<file path="config.mk">
export PLATFORM = asap7
export DESIGN_NAME = i2s_transmitter_flat
export DESIGN_NICKNAME = d
export VERILOG_FILES = /design/src/rtl/i2s_transmitter_if.sv /design/src/rtl/i2s_transmitter.sv /design/src/flat_wrapper.sv
export SDC_FILE = /design/constraint.sdc
export NUM_CORES = 1
export LEC_CHECK = 0
export BUFFER_PORTS_ARGS = -buffer_cell BUFx2_ASAP7_75t_R
export CORE_MARGIN = 1
export CORE_UTILIZATION = 56
export CORNER = TC
export CTS_CLUSTER_DIAMETER = 10
export DETAILED_ROUTE_END_ITERATION = 10
export GPL_TIMING_DRIVEN = 0
export PLACE_DENSITY = 0.8
export SYNTH_ARGS = -nofsm -noshare
export SYNTH_HDL_FRONTEND = slang
export SYNTH_SLANG_ARGS = --single-unit
</file>
<file path="constraint.sdc">
# times in ps, capacitances in fF
create_clock -name clk -period 280 [get_ports clk]
set_input_delay 14 -clock clk [delete_from_list [all_inputs] [get_ports clk]]
set_output_delay 14 -clock clk [all_outputs]
set_load 0.5 [all_outputs]
</file>
<file path="src/rtl/i2s_transmitter_if.sv">
// Sample/control handshake and I2S pin bundle between upstream buffer, transmitter and DAC.
interface i2s_transmitter_if #(
  parameter int unsigned SAMPLE_WIDTH = 16
);
  logic                    enable;
  logic [SAMPLE_WIDTH-1:0] data;
  logic                    ready;
  logic                    i2s_bclk;
  logic                    i2s_lrclk;
  logic                    i2s_sdata;
  logic                    busy;

  modport master (
    input  enable,
    input  data,
    output ready,
    output i2s_bclk,
    output i2s_lrclk,
    output i2s_sdata,
    output busy
  );

  modport slave (
    output enable,
    output data,
    input  ready,
    input  i2s_bclk,
    input  i2s_lrclk,
    input  i2s_sdata,
    input  busy
  );
endinterface

</file>
<file path="src/rtl/i2s_transmitter.sv">
// I2S transmitter: divides clk into BCLK/LRCLK and shifts 16-bit samples out MSB first
// with the standard one-BCLK delay, requesting each next sample with a ready pulse.
module i2s_transmitter #(
  parameter int unsigned CLK_DIV      = 2,
  parameter int unsigned SAMPLE_WIDTH = 16
) (
  input logic               clk,
  input logic               rst_n,
  i2s_transmitter_if.master bus
);
  localparam int unsigned FRAME_BITS = 2 * SAMPLE_WIDTH;
  localparam int unsigned POS_W      = $clog2(FRAME_BITS);
  localparam int unsigned DIV_W      = (CLK_DIV > 2) ? $clog2(CLK_DIV) : 1;

  localparam logic [POS_W-1:0] POS_LAST  = POS_W'(FRAME_BITS - 1);
  localparam logic [POS_W-1:0] POS_LEFT  = POS_W'(1);
  localparam logic [POS_W-1:0] POS_RIGHT = POS_W'(SAMPLE_WIDTH + 1);
  localparam logic [POS_W-1:0] POS_HALF  = POS_W'(SAMPLE_WIDTH);
  localparam logic [DIV_W-1:0] DIV_LAST  = DIV_W'(CLK_DIV - 1);

  typedef enum logic [1:0] {
    IDLE  = 2'd0,
    RUN   = 2'd1,
    DRAIN = 2'd2
  } state_e;

  state_e                  state_q, state_d;
  logic [DIV_W-1:0]        div_q, div_d;
  logic [POS_W-1:0]        pos_q, pos_d;
  logic [SAMPLE_WIDTH-1:0] shift_q, shift_d;
  logic                    bclk_q, bclk_d;
  logic                    lrclk_q, lrclk_d;
  logic                    sdata_q, sdata_d;
  logic                    ready_q, ready_d;
  logic                    busy_q, busy_d;

  logic                    div_tick;
  logic                    fall;
  logic [POS_W-1:0]        pos_inc;

  // State register and all registered outputs
  always_ff @(posedge clk or negedge rst_n) begin
    if (!rst_n) begin
      state_q <= IDLE;
      div_q   <= '0;
      pos_q   <= POS_LAST;
      shift_q <= '0;
      bclk_q  <= 1'b0;
      lrclk_q <= 1'b0;
      sdata_q <= 1'b0;
      ready_q <= 1'b0;
      busy_q  <= 1'b0;
    end else begin
      state_q <= state_d;
      div_q   <= div_d;
      pos_q   <= pos_d;
      shift_q <= shift_d;
      bclk_q  <= bclk_d;
      lrclk_q <= lrclk_d;
      sdata_q <= sdata_d;
      ready_q <= ready_d;
      busy_q  <= busy_d;
    end
  end

  // Next-state: divider, frame position, slot load / shift, drain exit
  always_comb begin
    state_d  = state_q;
    div_d    = div_q;
    pos_d    = pos_q;
    shift_d  = shift_q;
    bclk_d   = bclk_q;
    lrclk_d  = lrclk_q;
    sdata_d  = sdata_q;
    ready_d  = 1'b0;
    busy_d   = busy_q;

    div_tick = (div_q == DIV_LAST);
    fall     = div_tick && bclk_q;
    pos_inc  = (pos_q == POS_LAST) ? '0 : pos_q + POS_W'(1);

    unique case (state_q)
      IDLE: begin
        if (bus.enable) begin
          state_d = RUN;
          busy_d  = 1'b1;
          ready_d = 1'b1;
        end
      end
      RUN, DRAIN: begin
        state_d = bus.enable ? RUN : DRAIN;
        div_d   = div_tick ? '0 : div_q + DIV_W'(1);
        if (div_tick) begin
          bclk_d = ~bclk_q;
        end
        if (fall) begin
          // Drain ends once the right LSB (pos 0) has been on the wire
          if ((state_q == DRAIN) && !bus.enable && (pos_inc == POS_LEFT)) begin
            state_d = IDLE;
            busy_d  = 1'b0;
            lrclk_d = 1'b0;
            sdata_d = 1'b0;
            pos_d   = POS_LAST;
            shift_d = '0;
          end else begin
            pos_d   = pos_inc;
            lrclk_d = (pos_inc >= POS_HALF);
            if ((pos_inc == POS_LEFT) || (pos_inc == POS_RIGHT)) begin
              shift_d = bus.data;
              sdata_d = bus.data[SAMPLE_WIDTH-1];
              ready_d = 1'b1;
            end else begin
              shift_d = shift_q << 1;
              sdata_d = shift_q[SAMPLE_WIDTH-2];
            end
          end
        end
      end
      default: state_d = IDLE;
    endcase
  end

  assign bus.ready     = ready_q;
  assign bus.i2s_bclk  = bclk_q;
  assign bus.i2s_lrclk = lrclk_q;
  assign bus.i2s_sdata = sdata_q;
  assign bus.busy      = busy_q;

endmodule
</file>
<file path="src/flat_wrapper.sv">
// flat-port wrapper written by rule: the top's interface ports become plain ports
module i2s_transmitter_flat 
#(
  parameter int unsigned CLK_DIV      = 2,
  parameter int unsigned SAMPLE_WIDTH = 16
)
  (clk, rst_n, bus_enable, bus_data, bus_ready, bus_i2s_bclk, bus_i2s_lrclk, bus_i2s_sdata, bus_busy);
  i2s_transmitter_if #(.SAMPLE_WIDTH(SAMPLE_WIDTH)) bus_i ();
  input logic clk;
  input logic rst_n;
  input wire logic [$bits(bus_i.enable)-1:0] bus_enable;
  input wire logic [$bits(bus_i.data)-1:0] bus_data;
  output wire logic [$bits(bus_i.ready)-1:0] bus_ready;
  output wire logic [$bits(bus_i.i2s_bclk)-1:0] bus_i2s_bclk;
  output wire logic [$bits(bus_i.i2s_lrclk)-1:0] bus_i2s_lrclk;
  output wire logic [$bits(bus_i.i2s_sdata)-1:0] bus_i2s_sdata;
  output wire logic [$bits(bus_i.busy)-1:0] bus_busy;
  assign bus_i.enable = bus_enable;
  assign bus_i.data = bus_data;
  assign bus_ready = bus_i.ready;
  assign bus_i2s_bclk = bus_i.i2s_bclk;
  assign bus_i2s_lrclk = bus_i.i2s_lrclk;
  assign bus_i2s_sdata = bus_i.i2s_sdata;
  assign bus_busy = bus_i.busy;
  i2s_transmitter #(.CLK_DIV(CLK_DIV), .SAMPLE_WIDTH(SAMPLE_WIDTH)) u_core (.clk(clk), .rst_n(rst_n), .bus(bus_i));
endmodule
</file>
* After elaboration in Yosys (flattened, before gate mapping)
Cells that the tools add are included.
** Storage, ports and cells
- Bits in registers :: 28
- Bits of input ports :: 19
- Output and inout bits :: 5
- Logic and storage cells :: 54
** Operators by class
- $add $sub $neg :: 2
- Order comparisons :: 1
- Eq/ne operators :: 8
- Mux-type cells :: 22
- Bitwise gates (word level) :: 1
- Reduce and logical (&&, ||, !) cells :: 11
** Operator list (count)
- 2-to-1 mux 15 bit :: 2
- 2-to-1 mux 1 bit :: 11
- == test 5 bit, second input constant :: 2
- 2-to-1 mux 5 bit :: 2
- 2-to-1 mux 2 bit :: 4
- adder 5 x 1 -> 5 bit, second input constant :: 1
- == test 5 x 1 -> 1 bit, second input constant :: 1
- greater-or-equal comparator 5 bit, second input constant :: 1
- inequality test 2 x 1 -> 1 bit, second input constant :: 2
- case mux 1 bit (2 select lines) :: 2
- case mux 2 bit (2 select lines) :: 1
- AND reduction 2 bit :: 2
- AND reduction 4 bit :: 1
- logical AND 1 bit :: 3
- == test 2 x 1 -> 1 bit, second input constant :: 1
- == test 2 bit, second input constant :: 1
- zero test 2 bit :: 1
- inequality test 2 bit, second input constant :: 1
- nonzero test 2 bit :: 1
- OR reduction 2 bit :: 1
- adder 1 bit, second input constant :: 1
- zero test 1 bit :: 1
- logical OR 1 bit :: 1
- NOT 1 bit :: 1

* Logic depth before layout (Yosys ltp)
Gate-level depths: netlist (run 1).
- Depth in word-level cells :: 8
- Depth in mapped cells :: 5

* Worst setup path after synthesis (run 1)
No wires, ideal clock.
- Path type :: reg2reg
- Start point :: reg u_core.pos_q[0]
- End point :: reg u_core.shift_q[10]
- Setup time :: 21.2 ps
- Arrival :: 247.2 ps
- Path slack :: 11.6 ps
- Stages on the path, launching flop included :: 6
- Cell sequence :: DFFASRHQNx1 > OR4x1 > XOR2x2 > OA211x2 > BUFx6f > AO221x1
** Between the ends
- Longest elaborated chain between the ends :: 6
- Elaborated cells between the ends (all ways) :: 9
- Classes of those cells :: add/sub: 1; eq/ne: 3; mux: 3; reduce/logical: 2
** RTL lines
- from (decl) :: RTL line i2s_transmitter.sv:29 : logic [POS_W-1:0] pos_q, pos_d;
- from (signal assigned) :: RTL line i2s_transmitter.sv:56 : pos_q <= pos_d;
- adder 5 x 1 -> 5 bit or == test 5 bit (tied branches) :: RTL line i2s_transmitter.sv:80 : pos_inc = (pos_q == POS_LAST) ? '0 : pos_q + POS_W'(1);
- 2-to-1 mux 5 bit (*) :: RTL line i2s_transmitter.sv:80
- == test 5 x 1 -> 1 bit or == test 5 bit (tied branches) :: RTL line i2s_transmitter.sv:98, i2s_transmitter.sv:108
- logical OR 1 bit :: RTL line i2s_transmitter.sv:108 : if ((pos_inc == POS_LEFT) || (pos_inc == POS_RIGHT)) begin
- 2-to-1 mux 15 bit :: RTL line i2s_transmitter.sv:108
- 2-to-1 mux 15 bit (*) :: RTL line i2s_transmitter.sv:98 : if ((state_q == DRAIN) && !bus.enable && (pos_inc == POS_LEFT)) begin
- to (signal assigned) :: RTL line i2s_transmitter.sv:57 : shift_q <= shift_d;
- to (decl) :: RTL line i2s_transmitter.sv:30 : logic [SAMPLE_WIDTH-1:0] shift_q, shift_d;
Every way passes the cells marked *; elsewhere a longest branch is shown, timed or not.
A chain may end at the register's enable or synchronous reset.

* Worst setup path in the final report (run 1)
- Start point :: reg u_core.pos_q[2]
- End point :: reg u_core.shift_q[13]
The elaborated chain is that of the path after synthesis.

==> key figures, run 1 <==
Synthesis
  – Synthesized area per cell: 0.1689 um2
  – Cells after synthesis: 122
  – Ys Warns: 1
  – Main synth FF type: DFFASRHQNx1
  – Area leader, netlist: DFFASRHQNx1
  – Seq/Total Area, Yosys: 51.52%
  – Ys async rst share: 100.0%
  – Synth cell types: 27
  – Top cell type's share of synthesized area: 51.52%
  – Seq cells post-synth: 28
  – Synth area leaders: DFFASRHQNx1, NOR2x1, AO221x1
  – Mapped Area: 20.60 um2

Power
  – Total power: 0.4803 mW
  – Power Density: 17,000 nW/um2
  – Maximum vdd drop: 5.316 mV
  – Leakage power: 18.50 nW

Clocking
  – TritonCTS buffer count: 3
  – Worst skew pair latency: 50 ps
  – CTS H-tree lvls: 1
  – CTS tree: done
  – Clock-pin slew on the worst setup and hold paths: 42 ps
  – CTS resizes: 0
  – CTS Root Cell: BUFx2
  – Clk sink count: 28
  – Clock buffer depth: 2

Floorplan
  – Die Y: 8.065 um
  – Die width: 8.065 um
  – Core area: 35.60 um2
  – Die Area: 65.04 um2
  – Initial core utilization: 57.86%
  – Count of boundary I/O pins: 24
  – Row count: 22

Drt
  – Detail Route Antenna Nets: 0
  – DRC Markers: 0
  – DR WL/cell: 1.551 um
  – Routed wl M4: 42 um
  – Vias: 1,559
  – Routed wl M3: 201 um
  – Pre-antenna DRT Iters: 4
  – Number of vias per cell: 5.928
  – 1st-iter DRT viols: 38
  – M2 wire length: 146 um
  – Final WL: 408 um

STA
  – Final min period: 272.6 ps
  – Slew margin rel.: 67.91%
  – Tightest Pin Transition: 102.7 ps
  – Max Freq: 3.668 GHz
  – Period Utilization, post-route: 97.36%
  – Worst Skew: 4.886 ps
  – Slew Limit Fails: 0
  – Final TNS setup: 0 ps
  – Final setup violating endpoints: 0
  – Final hold vios: 0
  – RSZ-0062 raised after global routing: no

Worst setup path
  – Largest fanout on the critical path: 10
  – Worst EP arrival: 307 ps
  – Critical path endpoint category: flop
  – Critical path class: flop to flop
  – FF-to-FF setup slack: 7 ps
  – Critical Path Max Stage Delay: 79 ps
  – Slowest CP cell: DFFASRHQNx1
  – Worst reg2reg path startpoint: u_core.pos_q[2]
  – Worst Setup SP: u_core.pos_q[2]
  – Crit-path cells: OR4x1 > XOR2x2 > OA211x2 > BUFx6f > AO221x1
  – R2R depth: 5
  – RR Endpoint: u_core.shift_q[13]
  – CP Data Required Time: 314 ps
  – CP startpoint kind: flop

Place
  – Detailed Place HPWL: 260.6 um
  – GPL Wtd Cong: 0.4845
  – Dpl cells: 216
  – Port-buffer cells: 23

GRT
  – Vias in the first global route: 1,477
  – First-pass GRT wire length: 676 um
  – All-Layer GR Usage: 8.044%
  – Grt ovf: 0
  – Largest net degree at the start of global routing: 24

Finish
  – Nets@finish: 240
  – Final non-filler cell total: 263
  – Diode count: 0
  – Share of post-route cells with drive strength above 1: 40.64%
  – Area growth from synthesis to layout: 37.15%

Flow run
  – MaxCap Viol Count: 0

Hold path
  – Tightest Hold Check Type: input pin to async pin

Outcome
  – Status: finished, final reports clean
==> layout make-up <==
type	count	area, um2
clock buffers	3	0.2187
inverters	6	0.2624
multi-input cells	80	9.098
fillers	173	7.348
well taps	44	1.283
plain buffers	7	0.5832
tie cells	28	1.225
repair buffers	67	4.972
flip-flops and latches	28	10.61
==> layer usage <==
metal | GRT usage, % | share of wire [%]
M7 | 0 | 0
M6 | 0 | 0
M5 | 3.173 | 4.2
M4 | 2.014 | 10
M3 | 15.88 | 49
M2 | 18.45 | 36
==> timing repair <==
| item | CTS | global route |
|---|---|---|
| setup buffers | 4 | 2 |
| setup endpoints to repair | 9 | 8 |
| pin swaps | 1 | 1 |
| hold buffers | 38 | 0 |
| hold endpoints to repair | 48 | 0 |
==> flip-flops by register name (all words and copies together) (netlist names) <==
signal                count
u_core.shift_q           15
u_core.bus.i2s_lrclk      1
u_core.bus.i2s_bclk       1
u_core.bus.i2s_sdata      1
u_core.div_q              1
u_core.bus.ready          1
u_core.state_q            2
u_core.pos_q              5
u_core.bus.busy           1
==> how the worst max path moves through the flow <==
stage / cells after the start / slack [ps] / endpoint
after floorplan: 5 / 12 / u_core.shift_q[10]
after global placement: 5 / -4 / u_core.shift_q[14]
after detailed placement: 5 / -6 / u_core.shift_q[13]
after CTS: 5 / 0.2 / u_core.shift_q[13]
after global routing: 5 / 0.6 / u_core.shift_q[9]
final: 5 / 7 / u_core.shift_q[13]
==> cell usage in the layout, fill, tap and decap left out, types with 2 or more instances in the layout <==
master / netlist / layout
NOR2x1: 28 / 28
OR5x1: 2 / 2
NAND2x1: 4 / 4
XNOR2x2: 4 / 4
OA21x2: 2 / 2
AND3x1: 3 / 3
AOI22x1: 2 / 2
DFFASRHQNx1: 28 / 28
XOR2x2: 2 / 2
INVx1: 6 / 6
OAI21x1: 3 / 3
OR3x1: 2 / 2
AO221x1: 14 / 14
AO21x1: 3 / 3
BUFx3: 0 / 6
NOR3x1: 2 / 2
TIEHIx1: 1 / 28
BUFx2: 6 / 70
==> power by group <==
group	total (mW)	leakage [nW]	switching, mW	internal [mW]
Clock	0.0438	0.205	0.0325	0.0113
Combinational	0.214	13.7	0.101	0.113
Sequential	0.223	4.57	0.0493	0.173
==> through the flow <==
stage	utilization [%]	instance area (um2)	hold WS [ps]	setup slack (ps)
final	79.36	28.26	2.829	7.381
after global placement	69.49	24.74	33.88	-4.362
after detailed placement	69.49	24.74	33.89	-6.027
after global routing	79.36	28.26	1.829	0.5825
after CTS	78.87	28.08	0.1666	0.1614
after floorplan	-	21.78	-12.67	11.58
==> worst max-delay path, delay by kind of cell, from the launching register on <==
family | cells | cell delay [ps]
AND/OR/NAND/NOR | 1 | 48
XOR/XNOR | 1 | 36
flip-flops | 1 | 79
AO/OA/AOI/OAI | 2 | 66
buffers and inverters | 1 | 26
==> synthesized netlist by cell type (all sizes together) (2+ instances only) <==
cell       count
AND3           3
AO21           3
AO221         14
AOI22          2
BUF            7
DFFASRHQN     28
INV            6
NAND2          4
NOR2          28
NOR3           3
OA21           2
OAI21          3
OR3            2
OR5            2
XNOR2          4
XOR2           2
==> logic make-up (layout without fill, tap and decap cells) <==
| group | Yosys count | after routing | share of synthesized area, % |
|---|---|---|---|
| XOR/XNOR | 6 | 6 | 4.671 |
| buffers and inverters | 13 | 83 | 4.105 |
| flip-flops | 28 | 28 | 51.52 |
| other | 1 | 28 | 0.2123 |
| AO/OA/AOI/OAI | 27 | 27 | 17.06 |
| AND/OR/NAND/NOR | 47 | 47 | 22.43 |
Power figures use the tool's default switching activity.
==> inputs of run 2 (changes only) <==
- BUFFER_PORTS_ARGS: -buffer_cell BUFx2_ASAP7_75t_R -> -buffer_cell BUFx4_ASAP7_75t_R
- CORE_MARGIN: 1 -> 2.5
- REMOVE_ABC_BUFFERS: unset -> 1
==> run 2 against run 1 <==
Routed wire length rose by 2.9%; largest cell class unchanged; worst setup slack got worse by 2.4 ps; global-route usage decreased by 4.0 points; flip-flop and latch count stayed put.
==> key figures, run 2 (synthesis results as in run 1) <==
STA
  – Tightest Pin Transition: 139.2 ps (+36.50 ps)
  – Max Freq: 3.636 GHz (-0.88%)
  – Hold_ws: 4.764 ps (+1.935 ps)
  – RSZ-0062 raised after global routing: no
  – Final min period: 275.0 ps (+2.427 ps)
  – Period Utilization, post-route: 98.23% (+0.87 points)
  – Final setup violating endpoints: 0 (unchanged)
  – Worst Skew: 5.757 ps (+0.8708 ps)
  – Slew Limit Fails: 0 (unchanged)
  – Slew margin rel.: 56.51% (-11 points)
  – Final hold vios: 0 (unchanged)

Finish
  – Diode count: 0 (unchanged)
  – Biggest regs: u_core.shift_q x15, u_core.pos_q x5, u_core.state_q x2
  – Nets@finish: 222 (-7.5%)
  – Commonest cells after routing, fill and taps aside: NOR2x1, DFFASRHQNx1, TIEHIx1, BUFx2, BUFx4
  – Most flops, register: u_core.shift_q
  – Share of post-route cells with drive strength above 1: 35.32% (-5.3 points)
  – Area growth from synthesis to layout: 34.32%
  – Number of flip-flops in the largest register: 15 (unchanged)

Clocking
  – CTS Root Cell: BUFx2
  – CTS H-tree lvls: 1 (unchanged)
  – Clock buffer depth: 2 (unchanged)
  – Clock-pin slew on the worst setup and hold paths: 45 ps (+3 ps)
  – CTS tree: done
  – Worst skew pair latency: 51 ps (about the same)
  – Clk sink count: 28 (unchanged)
  – TritonCTS buffer count: 3 (unchanged)

Worst setup path
  – Crit-path cells: XNOR2x2 > NOR3x2 > BUFx3 > AND3x1 > AO21x1
  – Critical Path Max Stage Delay: 84 ps (+5 ps)
  – CP Data Required Time: 315 ps (about the same)
  – Slowest CP cell: DFFASRHQNx1
  – CP startpoint kind: flop
  – Critical path class: flop to flop
  – CP delay by family, top: flip-flops
  – Worst EP arrival: 310 ps (+3 ps)
  – Largest fanout on the critical path: 8 (-2)
  – Critical path endpoint category: flop
  – Bufs and invs on worst path: 1 (unchanged)

Drt
  – M2 wire length: 145 um (-0.68%)
  – Routed wl M4: 63 um (+50%)
  – DRC Markers: 0 (unchanged)
  – 1st-iter DRT viols: 31 (-18%)
  – Vias: 1,504 (-3.5%)
  – DR WL/cell: 1.728 um (+11%)
  – Pre-antenna DRT Iters: 4 (unchanged)
  – Final WL: 420 um (+2.9%)
  – Number of vias per cell: 6.189 (+4.4%)
  – Detail Route Antenna Nets: 0 (unchanged)
  – Routed wl M3: 197 um (-2.0%)

Power
  – Leakage power: 18.31 nW (-1.0%)
  – Total power: 0.4903 mW (+2.1%)
  – Maximum vdd drop: 5.215 mV (-1.9%)
  – Power Density: 17,720 nW/um2 (+4.3%)

Hold path
  – Tightest Hold Check Type: input pin to flop

Floorplan
  – Die Y: 11.07 um (+37%)
  – Initial core utilization: 60.62% (+2.8 points)
  – Row count: 21 (-4.5%)
  – Count of boundary I/O pins: 24 (unchanged)
  – Core area: 33.99 um2 (-4.5%)
  – Die width: 11.07 um (+37%)
  – Die Area: 122.4 um2 (+88%)

Place
  – Port-buffer cells: 23 (unchanged)
  – Detailed Place HPWL: 263.3 um (+1.0%)
  – GPL Wtd Cong: 0.4824 (-0.43%)

GRT
  – Vias in the first global route: 1,367 (-7.4%)
  – Largest net degree at the start of global routing: 29 (+21%)
  – All-Layer GR Usage: 4.076% (-4.0 points)
  – First-pass GRT wire length: 669 um (-1.0%)
  – Grt ovf: 0 (unchanged)

Outcome
  – Status: finished, final reports clean

Flow run
  – MaxCap Viol Count: 0 (unchanged)
run 2: area by class of cell:
class / instances / area, um2
multi-input combinational: 82 / 9.390
sequential: 28 / 10.61
tie: 28 / 1.225
clock buffer: 3 / 0.2187
timing repair buffer: 54 / 4.739
tap: 42 / 1.225
fill: 151 / 6.313
inverter: 6 / 0.2624
run 2: stage by stage:
step                instances  worst slack (ps)  util, %  area, um2  setup TNS (ps)
global placement          207            -53.20    72.89      24.77           -1020
finish                    243             4.954    81.42      27.67               0
floorplan                 142            -26.59        -      21.20          -449.6
global route              243           0.07108    81.42      27.67               0
detailed placement        207            -56.79    72.89      24.77           -1086
CTS                       237             1.896    79.97      27.18               0
run 2: timing repair:
action,4_1_cts,5_1_grt
hold endpoints to repair,46,2
hold buffers,20,2
setup endpoints to repair,24,11
gates resized for setup,1,0
cloned,2,0
pin swaps,2,2
setup buffers,5,4
run 2: worst paths after layout:
kind / startpoint / slack (ps) / to / cells after the start
setup / recovery: u_core.state_q[0] / 5 / u_core.pos_q[1] / 5
hold / removal: bus_data[2] / 5 / u_core.shift_q[2] / 3
hold reg to reg: u_core.bus.i2s_lrclk / 56 / u_core.bus.i2s_lrclk / 1
max in group asynchronous: rst_n / 202 / u_core.pos_q[1] / 3
setup reg to reg: u_core.state_q[0] / 5 / u_core.pos_q[1] / 5
min in group asynchronous: rst_n / 14 / u_core.bus.i2s_sdata / 3
run 2: layer usage:
| layer | track usage, % | up-vias | part of all wire, % |
|---|---|---|---|
| M4 | 2.155 | 9 | 15 |
| M1 | - | 564 | - |
| M2 | 9.107 | 820 | 35 |
| M6 | 0 | 0 | 0 |
| M3 | 7.774 | 111 | 47 |
| M5 | 0.8667 | 0 | 3.1 |
| M7 | 0 | - | 0 |
run 2: where the power goes:
| group | switching, mW | internal (mW) | total [mW] |
|---|---|---|---|
| Sequential | 0.0554 | 0.173 | 0.229 |
| Clock | 0.0328 | 0.0113 | 0.0441 |
| Combinational | 0.0989 | 0.119 | 0.217 |
| Total | 0.187 | 0.303 | 0.490 |
run 2: worst min-delay path: cells and delay by family:
kind,cells,cell delay [ps]
AOI/OAI and AO/OA,1,25
buffers and inverters,2,39
==> inputs of run 3 (changes only) <==
- HOLD_SLACK_MARGIN: unset -> 2.0
- clock period: 280 -> 300 ps (I/O delays scaled with it)
==> run 3 against run 2 <==
Combinational power decreased by 14%; critical path depth shrank 1; clock power decreased by 8.8%; sequential power decreased by 6%; flip-flop and latch count did not move; power fell by 9.8%; cell count decreased by 2.9%; hold slack better by 1.5 ps; fmax fell by 5.3%; worst setup slack gained 4.6 ps.
==> key figures, run 3 (synthesis results as in run 1) <==
STA
  – Final hold vios: 0 (unchanged)
  – Tightest Pin Transition: 141.2 ps (+2.010 ps)
  – RSZ-0062 raised after global routing: no
  – Final min period: 290.4 ps (+15.37 ps)
  – Final setup violating endpoints: 0 (unchanged)
  – Slew margin rel.: 55.88% (-0.63 points)
  – Slew Limit Fails: 0 (unchanged)
  – Hold_ws: 6.303 ps (+1.539 ps)
  – Setup WS post-layout: 9.585 ps (+4.632 ps)
  – Max Freq: 3.443 GHz (-5.3%)
  – Period Utilization, post-route: 96.80% (-1.4 points)
  – Worst Skew: 4.910 ps (-0.8467 ps)

Floorplan
  – Row count: 21 (unchanged)
  – Count of boundary I/O pins: 24 (unchanged)
  – Initial core utilization: 60.62% (unchanged)
  – Core area: 33.99 um2 (unchanged)
  – Die Area: 122.4 um2 (unchanged)
  – Die Y: 11.07 um (unchanged)
  – Die width: 11.07 um (unchanged)

Power
  – Leakage power: 17.39 nW (-5.0%)
  – Maximum vdd drop: 5.202 mV (-0.26%)
  – Clock network power share: 9.1% (about the same)
  – Sw frac: 38.51% (+0.36 points)
  – NetSw: 0.1703 mW (-9.0%)
  – Power Density: 16,340 nW/um2 (-7.8%)
  – Register share of total power: 48.6% (+1.9 points)
  – Int Pwr: 0.2719 mW (-10%)
  – Share of total power in combinational logic: 42.3% (-2.1 points)

Place
  – Port-buffer cells: 23 (unchanged)
  – GPL Wtd Cong: 0.4824 (unchanged)
  – Pre-CTS setup slack: -36.79 ps (+20.00 ps)
  – Detailed Place HPWL: 263.3 um (unchanged)
  – Placed inst area: 24.77 um2 (unchanged)

Finish
  – Number of flip-flops in the largest register: 15 (unchanged)
  – Area growth from synthesis to layout: 31.35%
  – Nets@finish: 215 (-3.2%)
  – Util after Layout: 79.62% (-1.8 points)
  – Commonest cells after routing, fill and taps aside: NOR2x1, DFFASRHQNx1, TIEHIx1, BUFx2, BUFx4
  – Post-Layout Inst Area: 27.06 um2 (-2.2%)
  – Diode count: 0 (unchanged)
  – Share of post-route cells with drive strength above 1: 32.99% (-2.3 points)
  – FILL cells: 155 (+2.6%)
  – Most flops, register: u_core.shift_q
  – Biggest regs: u_core.shift_q x15, u_core.pos_q x5, u_core.state_q x2

Worst setup path
  – Slowest CP cell: AND4x2
  – Worst reg2reg path startpoint: u_core.pos_q[0]
  – FF-to-FF setup slack: 10 ps (+5 ps)
  – Bufs and invs on worst path: 0 (-1)
  – CP Data Required Time: 338 ps (+23 ps)
  – Worst EP arrival: 329 ps (+19 ps)
  – Largest fanout on the critical path: 18 (+10)
  – CP delay by family, top: simple AND/OR/NAND/NOR gates
  – Crit-path cells: AND4x2 > AND3x1 > AND3x1 > AO21x1
  – RR Endpoint: u_core.pos_q[1]
  – Critical Path Max Stage Delay: 87 ps (+4 ps)
  – Critical path endpoint category: flop
  – CP most frequent cell: AND3x1
  – CP startpoint kind: flop
  – R2R depth: 4 (-1)
  – Critical path class: flop to flop

Drt
  – Number of vias per cell: 6.106 (-1.3%)
  – Detail Route Antenna Nets: 0 (unchanged)
  – DR WL/cell: 1.733 um (+0.27%)
  – M2 wire length: 150 um (+3.4%)
  – Routed wl M4: 55 um (-13%)
  – DRC Markers: 0 (unchanged)
  – Final WL: 409 um (-2.6%)
  – 1st-iter DRT viols: 46 (+48%)
  – Vias: 1,441 (-4.2%)
  – Pre-antenna DRT Iters: 4 (unchanged)
  – Routed wl M3: 191 um (-3.0%)

GRT
  – Grt ovf: 0 (unchanged)
  – Largest net degree at the start of global routing: 29 (unchanged)
  – All-Layer GR Usage: 4.115% (+0.040 points)
  – First-pass GRT wire length: 673 um (+0.60%)
  – Vias in the first global route: 1,372 (+0.37%)

Hold path
  – Worst hold path depth: 3 (unchanged)
  – Tightest Hold Check Type: input pin to flop
  – Hold Path Origin: bus_data[15]
  – Hold Path End: u_core.bus.i2s_sdata

Clocking
  – CTS Root Cell: BUFx2
  – TritonCTS buffer count: 3 (unchanged)
  – CTS H-tree lvls: 1 (unchanged)
  – Worst skew pair latency: 50 ps (about the same)
  – Clk sink count: 28 (unchanged)
  – Clock-pin slew on the worst setup and hold paths: 42 ps (-3 ps)
  – CTS tree: done
  – Clock buffer depth: 2 (unchanged)

Flow run
  – MaxCap Viol Count: 0 (unchanged)

Outcome
  – Status: finished, final reports clean
==> run 3: cell types whose count changed in the layout (fill, tap and decap cells not counted), sizes merged <==
cell / previous run / this run
BUF: 57 / 50
==> run 3: area by class of cell <==
type / count / area, um2 / share of cell area, %
clock buffer: 3 / 0.2187 / 0.8082
sequential: 28 / 10.61 / 39.22
tie: 28 / 1.225 / 4.526
timing repair buffer: 47 / 4.126 / 15.25
tap: 42 / 1.225 / 4.526
multi-input combinational: 82 / 9.390 / 34.70
inverter: 6 / 0.2624 / 0.9698
==> run 3: worst reg2reg max path: stages (launching register included) <==
cell and delay (ps):
DFFASRHQNx1 87, AND4x2 88, AND3x1 48, AND3x1 36, AO21x1 20
==> run 3: worst max path at each step <==
stage / startpoint / to / slack [ps] / depth (start not counted)
floorplan: u_core.state_q[0] / u_core.shift_q[10] / -7 / 4
global placement: u_core.state_q[0] / u_core.bus.i2s_sdata / -33 / 4
detailed placement: u_core.state_q[0] / u_core.shift_q[11] / -37 / 4
CTS: u_core.pos_q[0] / u_core.pos_q[1] / 13 / 4
global route: u_core.pos_q[0] / u_core.pos_q[1] / 2 / 4
finish: u_core.pos_q[0] / u_core.pos_q[1] / 10 / 4
==> run 3: per-layer routing <==
| layer | GRT usage, % | part of all wire (%) | up-vias |
|---|---|---|---|
| M1 | - | - | 550 |
| M2 | 9.167 | 37 | 782 |
| M3 | 7.948 | 47 | 100 |
| M4 | 2.155 | 13 | 9 |
| M5 | 0.8000 | 2.7 | 0 |
| M6 | 0 | 0 | 0 |
| M7 | 0 | 0 | - |
==> run 3: timing repair <==
item	4_1_cts	5_1_grt
endpoints found under the hold margin	46	0
endpoints found under the setup margin	22	0
resized for setup	1	0
setup buffers	2	0
hold buffers	22	0
==> run 3: power by group through the flow <==
stage / clock, mW / sequential (mW) / combinational, mW
2_1_floorplan: 0 / 0.210 / 0.140
3_3_place_gp: 0 / 0.214 / 0.170
3_5_place_dp: 0 / 0.215 / 0.173
4_1_cts: 0.0409 / 0.214 / 0.187
5_1_grt: 0.0434 / 0.218 / 0.198
6_report: 0.0402 / 0.215 / 0.187
==> run 3: through the flow <==
step                      total power, mW  instances  setup TNS, ps
after global placement             0.3846        207         -566.3
after detailed placement           0.3883        207         -627.2
final                              0.4422        236              0
after global routing               0.4588        236              0
after floorplan                    0.3508        142         -97.66
after CTS                          0.4418        236              0
